==> src/rtl/disp_pkg.sv <==
// Shared definitions for the display frame fetcher: state encoding,
// AXI burst-length helper and the default 640x480 frame geometry.
package disp_pkg;

  typedef enum logic [2:0] {
    ST_IDLE    = 3'd0,
    ST_FRST    = 3'd1,
    ST_WAIT_SP = 3'd2,
    ST_ADDR    = 3'd3,
    ST_DATA    = 3'd4
  } state_t;

  localparam int AXI_LEN_W  = 8;
  localparam int BEAT_BYTES = 8;

  // Default frame geometry: 640x480 pixels, two pixels per 64-bit beat
  localparam int H_PIXELS        = 640;
  localparam int V_LINES         = 480;
  localparam int PIXELS_PER_BEAT = 2;

  localparam int DEF_BURST_BEATS  = 16;
  localparam int DEF_FRAME_BURSTS = (H_PIXELS * V_LINES) / (PIXELS_PER_BEAT * DEF_BURST_BEATS);
  localparam int DEF_RST_CYCLES   = 8;

  // AXI encodes burst length as beats-1
  function automatic logic [AXI_LEN_W-1:0] axi_len(input int beats);
    return AXI_LEN_W'(beats - 1);
  endfunction

  localparam logic [AXI_LEN_W-1:0] DEF_ARLEN = axi_len(DEF_BURST_BEATS);

endpackage

==> src/rtl/disp_fetch_addr.sv <==
// Frame address walker: holds the current burst address and the count of
// completed bursts. load restarts at a new base, advance steps one burst,
// done flags that the frame is (or is becoming, on this advance) complete.
module disp_fetch_addr
  import disp_pkg::*;
#(
  parameter int BURST_BEATS  = DEF_BURST_BEATS,
  parameter int FRAME_BURSTS = DEF_FRAME_BURSTS
) (
  input  logic        clk,
  input  logic        rst_n,
  input  logic        load,
  input  logic [31:0] base,
  input  logic        advance,
  output logic [31:0] addr,
  output logic        done
);

  localparam int          CNT_W = $clog2(FRAME_BURSTS + 1);
  localparam logic [31:0] STEP  = 32'(BURST_BEATS * BEAT_BYTES);

  logic [CNT_W-1:0] cnt;
  logic [CNT_W-1:0] cnt_nxt;

  // Done looks through the advance so the FSM can decide on the RLAST beat
  always_comb begin
    cnt_nxt = cnt + CNT_W'(1);
    done    = ((advance ? cnt_nxt : cnt) == CNT_W'(FRAME_BURSTS));
  end

  // Address and burst count; a load wins over a simultaneous advance
  always_ff @(posedge clk or negedge rst_n) begin
    if (!rst_n) begin
      addr <= '0;
      cnt  <= '0;
    end else if (load) begin
      addr <= base;
      cnt  <= '0;
    end else if (advance) begin
      addr <= addr + STEP;
      cnt  <= cnt_nxt;
    end
  end

endmodule

==> src/rtl/disp_fetch.sv <==
// Display frame fetcher: on each frame start, pulses the display FIFO reset,
// then reads the frame buffer one AXI burst at a time (only when the FIFO
// has room for a whole burst) and streams the beats into the FIFO.
module disp_fetch
  import disp_pkg::*;
#(
  parameter int BURST_BEATS  = DEF_BURST_BEATS,
  parameter int FRAME_BURSTS = DEF_FRAME_BURSTS,
  parameter int RST_CYCLES   = DEF_RST_CYCLES
) (
  input  logic        ACLK,
  input  logic        ARST,
  input  logic        DISPON,
  input  logic        VSTART,
  input  logic [31:0] DISPADDR,
  input  logic        BUF_WREADY,
  output logic [31:0] ARADDR,
  output logic [7:0]  ARLEN,
  output logic        ARVALID,
  input  logic        ARREADY,
  input  logic [63:0] RDATA,
  input  logic        RVALID,
  input  logic        RLAST,
  output logic        RREADY,
  output logic        FIFORST,
  output logic [63:0] FIFOIN,
  output logic        FIFOWR,
  output logic        LATE
);

  localparam int              RC_W    = (RST_CYCLES > 1) ? $clog2(RST_CYCLES) : 1;
  localparam logic [RC_W-1:0] RC_LAST = RC_W'(RST_CYCLES - 1);
  localparam logic [7:0]      LEN     = axi_len(BURST_BEATS);

  state_t          state;
  logic [RC_W-1:0] rst_cnt;
  logic            pending;
  logic            vs_any;
  logic            beat;
  logic            last_beat;
  logic            load;
  logic [31:0]     cur_addr;
  logic            done;

  disp_fetch_addr #(
    .BURST_BEATS  (BURST_BEATS),
    .FRAME_BURSTS (FRAME_BURSTS)
  ) u_addr (
    .clk     (ACLK),
    .rst_n   (ARST),
    .load    (load),
    .base    (DISPADDR),
    .advance (last_beat),
    .addr    (cur_addr),
    .done    (done)
  );

  // Beat qualification and the restart (address relatch) decision
  always_comb begin
    vs_any    = VSTART | pending;
    beat      = (state == ST_DATA) & RVALID & RREADY;
    last_beat = beat & RLAST;
    load      = 1'b0;
    case (state)
      ST_IDLE:             load = VSTART & DISPON;
      ST_FRST, ST_WAIT_SP: load = vs_any & DISPON;
      ST_DATA:             load = last_beat & vs_any & DISPON;
      default:             load = 1'b0;
    endcase
  end

  // Main FSM with registered AXI and FIFO outputs
  always_ff @(posedge ACLK or negedge ARST) begin
    if (!ARST) begin
      state   <= ST_IDLE;
      rst_cnt <= '0;
      pending <= 1'b0;
      ARVALID <= 1'b0;
      ARADDR  <= '0;
      ARLEN   <= '0;
      RREADY  <= 1'b0;
      FIFORST <= 1'b0;
      FIFOWR  <= 1'b0;
      FIFOIN  <= '0;
      LATE    <= 1'b0;
    end else begin
      FIFOWR <= beat;
      if (beat) FIFOIN <= RDATA;
      if (VSTART && (state != ST_IDLE)) LATE <= 1'b1;

      case (state)
        ST_IDLE: begin
          pending <= 1'b0;
          if (load) begin
            state   <= ST_FRST;
            FIFORST <= 1'b1;
            rst_cnt <= '0;
          end
        end

        ST_FRST: begin
          if (!DISPON) begin
            state   <= ST_IDLE;
            FIFORST <= 1'b0;
            pending <= 1'b0;
          end else if (load) begin
            FIFORST <= 1'b1;
            rst_cnt <= '0;
            pending <= 1'b0;
          end else if (!FIFORST) begin
            // Arrived straight from a burst: the last beat is being written
            // this cycle, so the FIFO reset starts one cycle later.
            FIFORST <= 1'b1;
          end else if (rst_cnt == RC_LAST) begin
            FIFORST <= 1'b0;
            state   <= ST_WAIT_SP;
          end else begin
            rst_cnt <= rst_cnt + RC_W'(1);
          end
        end

        ST_WAIT_SP: begin
          if (!DISPON) begin
            state   <= ST_IDLE;
            pending <= 1'b0;
          end else if (load) begin
            state   <= ST_FRST;
            FIFORST <= 1'b1;
            rst_cnt <= '0;
            pending <= 1'b0;
          end else if (BUF_WREADY) begin
            state  <= ST_ADDR;
            ARADDR <= cur_addr;
            ARLEN  <= LEN;
          end
        end

        ST_ADDR: begin
          if (VSTART) pending <= 1'b1;
          if (ARVALID && ARREADY) begin
            ARVALID <= 1'b0;
            RREADY  <= 1'b1;
            state   <= ST_DATA;
          end else begin
            ARVALID <= 1'b1;
          end
        end

        ST_DATA: begin
          if (VSTART) pending <= 1'b1;
          if (last_beat) begin
            RREADY <= 1'b0;
            if (!DISPON) begin
              state   <= ST_IDLE;
              pending <= 1'b0;
            end else if (load) begin
              state   <= ST_FRST;
              rst_cnt <= '0;
              pending <= 1'b0;
            end else if (done) begin
              state <= ST_IDLE;
            end else begin
              state <= ST_WAIT_SP;
            end
          end
        end

        default: state <= ST_IDLE;
      endcase
    end
  end

endmodule

==> config.mk <==
export PLATFORM = asap7
export DESIGN_NAME = disp_fetch
export DESIGN_NICKNAME = d
export VERILOG_FILES = /design/src/rtl/disp_pkg.sv /design/src/rtl/disp_fetch_addr.sv /design/src/rtl/disp_fetch.sv
export SDC_FILE = /design/constraint.sdc
export NUM_CORES = 1
export LEC_CHECK = 0
export ABC_CLOCK_PERIOD_IN_PS = 254
export CAP_MARGIN = 20
export CORE_UTILIZATION = 46
export CORNER = BC
export DETAILED_ROUTE_END_ITERATION = 8
export DONT_BUFFER_PORTS = 1
export GPL_TIMING_DRIVEN = 0
export MAX_ROUTING_LAYER = M5
export PLACE_DENSITY = 0.66
export SLEW_MARGIN = 15
export SYNTH_ARGS = -nofsm -noshare
export SYNTH_HDL_FRONTEND = slang
export SYNTH_SLANG_ARGS = --single-unit
==> constraint.sdc <==
# times in ps, capacitances in fF
create_clock -name ACLK -period 254 [get_ports ACLK]
set_input_delay 12.7 -clock ACLK [delete_from_list [all_inputs] [get_ports ACLK]]
set_output_delay 12.7 -clock ACLK [all_outputs]
set_load 2 [all_outputs]
### Word level (Yosys, flattened, before mapping)

Cells that the tools add are included.

* bits in registers: 155
* input bits: 104
* output and inout port bits: 109

* $add $sub $neg: 3
* eq/ne operators: 18
* muxes and demuxes: 45
* bitwise gates (word level): 9
* reduce and logical (&&, ||, !) cells: 16

Operators by type and width (number)
* $mux 32: 2
* $mux 3: 17
* $add 32x8->32 const B: 1
* $mux 14: 2
* $mux 1: 15
* $ne 3x3->1 const B: 5
* $pmux 3 s5: 1
* $add 14x1->14 const B: 1
* $eq 14x14->1 const B: 1
* $pmux 3 s4: 1
* $ne 2x2->1 const B: 4
* $reduce_bool 4->1: 2
* $and 1x1->1: 7
* $reduce_and 7->1: 1
* $eq 3x2->1 const B: 2
* $eq 3x3->1 const B: 2
* $mux 2: 3
* $pmux 1 s3: 2
* $reduce_bool 3->1: 2
* $reduce_and 5->1: 1
* $ne 4x4->1 const B: 1
* $pmux 1 s4: 1
* $reduce_and 2->1: 2
* $reduce_and 4->1: 1
* other kinds (12): 14

### Longest topological paths before layout

* depth after elaboration: 11
* mapped depth: 9
* depth with buffers taken out: 6

### Modules after synthesis

From an unflattened synthesis, not the netlist that was laid out.

* cell total of the unflattened synthesis: 834
* area, all modules: 118.025 µm²

Modules (own cells, without submodules)
* disp_fetch: instances 1, cells each 519, area an instance 73.964 µm², seq. area each 41.320 µm²
* disp_fetch_addr: instances 1, cells each 315, area an instance 44.061 µm², seq. area each 17.438 µm²

### Worst setup path before layout

OpenSTA, ideal clock, no wires.

* kind: register -> register
* start point: register u_addr.addr[7]
* end point: register u_addr.addr[31]
* library setup time: 14.6 ps
* arrival time: 238.3 ps
* required time: 239.4 ps
* setup slack: 1.1 ps
* stages on the path, launching flop included: 8
* clock period less this slack: 252.9 ps
* cell sequence: DFFASRHQNx1 > OR2x2 > OR5x1 > BUFx6f > OR5x1 > OR4x1 > XOR2x2 > AO21x2

* word-level cells in the longest chain between the ends: 3

RTL lines
* start: declaration: RTL line disp_fetch_addr.sv:15 `output logic [31:0] addr,`
* start signal: assignment: RTL line disp_fetch_addr.sv:37 `addr <= base;`
* start signal: assignment: RTL line disp_fetch_addr.sv:40 `addr <= addr + STEP;`
* $add 32x8->32: RTL line disp_fetch_addr.sv:40
* $mux 32: RTL line disp_fetch_addr.sv:39 `end else if (advance) begin`
* $mux 32: RTL line disp_fetch_addr.sv:36 `end else if (load) begin`

No other way between the ends. The select of a mux whose other input is x is not followed.
A chain may end at the register's enable or synchronous reset.

### Final worst setup path

* start point: register u_addr.addr[8]
* end point: register u_addr.addr[31]

The elaborated chain is that of the path after synthesis.

==> results_dict.tcl <==
set metrics [dict create \
    status "complete, no violations" \
    finalCriticalPeriod_ps 252.3 \
    grt_max_degree 93 \
    m4_wirelength_um 358 \
    wl_m2_um 993 \
    synth.distinct_cells 38 \
    yosys.area.top_type_share_pct 53.10 \
    clock_path_buffers 2 \
    tritoncts "done" \
    setup_viol 0 \
    drive_gt1_share_pct 49.64 \
    fin_worst_skew_ps 4.961 \
    m3_length_um 1406 \
    grt_pass1_wl_um 3898 \
    synth_compound_area_share_pct 15.61 \
    first_global_vias 7757 \
    ys_seq_area_share_pct 53.10 \
    rows 57 \
    cts_buffers 17 \
    worst_ir_drop_vdd_v 0.009139 \
    crit_type "flop to flop" \
    die_area_um2 306.6 \
    setup-tns-final_ps 0 \
    ys_warn_count 1 \
    hold_class "primary input to flop" \
    synth_comb_area_leader "simple AND/OR/NAND/NOR gates" \
    clk_latency_ps 63 \
    post_drt_via_cell_ratio 6.170 \
    drtIter0Drc 182 \
    hpwl_um 1719 \
    end_kind "flop" \
    die_h_um 17.51 \
    highest_layer "M5" \
    fin_util_pct 67.52 \
    grt-ovfl-total 0 \
    synth-xor-area-share_pct 2.899 \
    cts_root_buffer "BUFx4" \
    synthTopCellsByArea "DFFASRHQNx1, AND2x2, AO21x1, INVx1, AOI21x1" \
    yosys.area_share.adder_pct 0.1186 \
    cap_violations 0 \
    holdWs_ps 1.422 \
    post-route-drc-count 0 \
    rsz0062_at_grt "yes" \
    drtPass1Iterations 4 \
    gp_congestion 0.5654 \
    slew_headroom_pct 50.60 \
    synth-seq-cells 155 \
    finalHoldViolCount 0 \
    vias 9304 \
    p_leak_nw 84.14 \
    portBuffers 0 \
    path_max_fanout 10 \
    synth-simple-area-share_pct 20.33 \
    n_fill_cell 1124 \
    required_ps 302 \
    start_kind "flop" \
    period_share_pct 99.33 \
    clock_sinks 155 \
    htree_levels 4 \
    critPathArrivalTime_ps 300 \
    start_util_pct 46.56 \
    synth_cells 758 \
    wl_um 2871 \
    slew_viol_final 0 \
    grtUsageTotal_pct 12.90 \
    ant_nets 0 \
    area_growth_pct 45.02 \
    syn_area_per_cell_um2 0.1460 \
    clk_pin_slew_ps 12 \
    core-area_um2 237.7 \
    wl_per_cell_um 1.904 \
    antennaDiodeCount 0 \
    ios 213 \
    yosys.area.top_type "DFFASRHQNx1" \
    die_w_um 17.51 \
    nets 1485 \
    p_per_area_nw_per_um2 27200 \
    worstMarginPinSlew_ps 158.1 \
    clock.fmax_mhz 3963 \
    syn_area_um2 110.7 \
]
-- sequential cells by signal (all words and copies together), names as in the netlist --
register and flops:
u_addr.cnt 14, state 3, u_addr.addr 32, FIFORST 1, pending 1, RREADY 1
FIFOWR 1, ARADDR 32, rst_cnt 3, FIFOIN 64, ARVALID 1, LATE 1
ARLEN 1
-- routing by layer --
| metal | vias up | track usage [%] |
|---|---|---|
| M5 | 0 | 2.470 |
| M2 | 4969 | 22.51 |
| M6 | 0 | - |
| M7 | - | - |
| M1 | 3517 | - |
| M4 | 117 | 3.554 |
| M3 | 701 | 20.12 |
-- synthesized netlist by cell type --
library cell	instances
OA21x2	7
AOI21x1	35
NOR2x1	14
AND3x1	37
OAI21x1	10
OR2x2	12
XNOR2x2	5
BUFx6f	1
MAJx2	1
OR4x1	15
NOR2x2	1
AO21x2	1
AO22x1	3
AO32x1	1
BUFx3	8
AO33x2	1
AND5x1	1
AOI211x1	1
NAND3x1	1
TIELOx1	1
DFFASRHQNx1	155
OA211x2	4
OR3x1	19
AO21x1	99
XOR2x2	15
BUFx2	37
AO211x2	1
OA22x2	3
OR5x1	7
AO221x1	1
NAND2x1	25
AND5x2	1
AND2x4	1
AND4x1	3
OA31x2	2
TIEHIx1	1
INVx1	118
AND2x2	110
-- cell type report --
type / instances / area, um^2 / share of cell area (%)
clock inverter: 12 / 1.633 / 1.018
buffer: 46 / 4.330 / 2.698
multi-input combinational: 437 / 43.19 / 26.91
tap: 114 / 3.324 / 2.071
sequential: 155 / 58.76 / 36.61
timing repair buffer: 447 / 33.13 / 20.64
tie: 159 / 6.955 / 4.334
clock buffer: 20 / 4.010 / 2.498
inverter: 118 / 5.161 / 3.216
-- worst max-delay path, cell delays in order (launching register included) --
cell and delay, ps:
DFFASRHQNx1 44, OR2x2 23, OR5x1 36, BUFx6f 17
OR5x1 44, OR4x1 32, XOR2x2 26, AO21x2 15
-- layout by cell type, fill, tap and decap left out, drive strengths merged --
cell type  synthesis  final
OA211              4      4
AND3              37     37
OR2               12     12
BUF               46    513
OAI21             10     10
AO32               1      1
AOI211             1      1
OA22               3      3
OR4               15     15
INV              118    128
CKINVDC            0      2
NAND3              1      1
AND2             111    111
AO211              1      1
NOR2              15     15
MAJ                1      1
AO221              1      1
OR5                7      7
AOI21             35     35
DFFASRHQN        155    155
XOR2              15     15
OA21               7      7
TIELO              1      4
AND5               2      2
OA31               2      2
OR3               19     19
NAND2             25     25
TIEHI              1    155
XNOR2              5      5
AO33               1      1
AO22               3      3
AO21             100    100
AND4               3      3
-- cells by family after synthesis --
kind of cell | count (synthesis)
flops | 155
other cells | 2
fa+ha+maj | 1
xor+xnor | 20
compound gates | 169
simple gates | 247
buf+inv | 164
-- repair_timing --
action                                  4_1_cts  5_1_grt
hold buffers                                215      213
gates cloned                                  0        0
pin swaps                                     2       10
setup buffers                                 9       10
endpoints found under the setup margin       49       96
endpoints found under the hold margin       297       96
-- report_power, final --
group | internal, W | leakage [nW] | switching [W]
logic | 0.000900 | 61.7 | 0.000948
registers | 0.00141 | 17.7 | 0.000234
clock network | 0.000477 | 4.78 | 0.000400
-- through the flow --
stage	total power [W]	instances	setup WS, ps	cell area (um^2)
after global routing	0.004498	1508	-3.069	160.5
after global placement	0.003155	1029	-14.06	120.9
final	0.004365	1508	1.695	160.5
after floorplan	0.002992	915	1.085	117.5
after CTS	0.004237	1285	0.3605	143.6
after detailed placement	0.003172	1029	-14.24	120.9
-- path summary, 6_finish.rpt --
| kind | end | depth (start not counted) | startpoint | slack [ps] |
|---|---|---|---|---|
| setup / recovery | u_addr.addr[31] | 7 | u_addr.addr[8] | 2 |
| hold reg to reg | ARLEN[0] | 1 | ARLEN[0] | 38 |
| min in group asynchronous | ARADDR[20] | 5 | ARST | 9 |
| max in group asynchronous | ARADDR[16] | 6 | ARST | 168 |
| setup reg to reg | u_addr.addr[31] | 7 | u_addr.addr[8] | 2 |
| hold / removal | u_addr.addr[14] | 5 | DISPADDR[14] | 1 |
No activity file was read; power rests on OpenSTA's default activity.
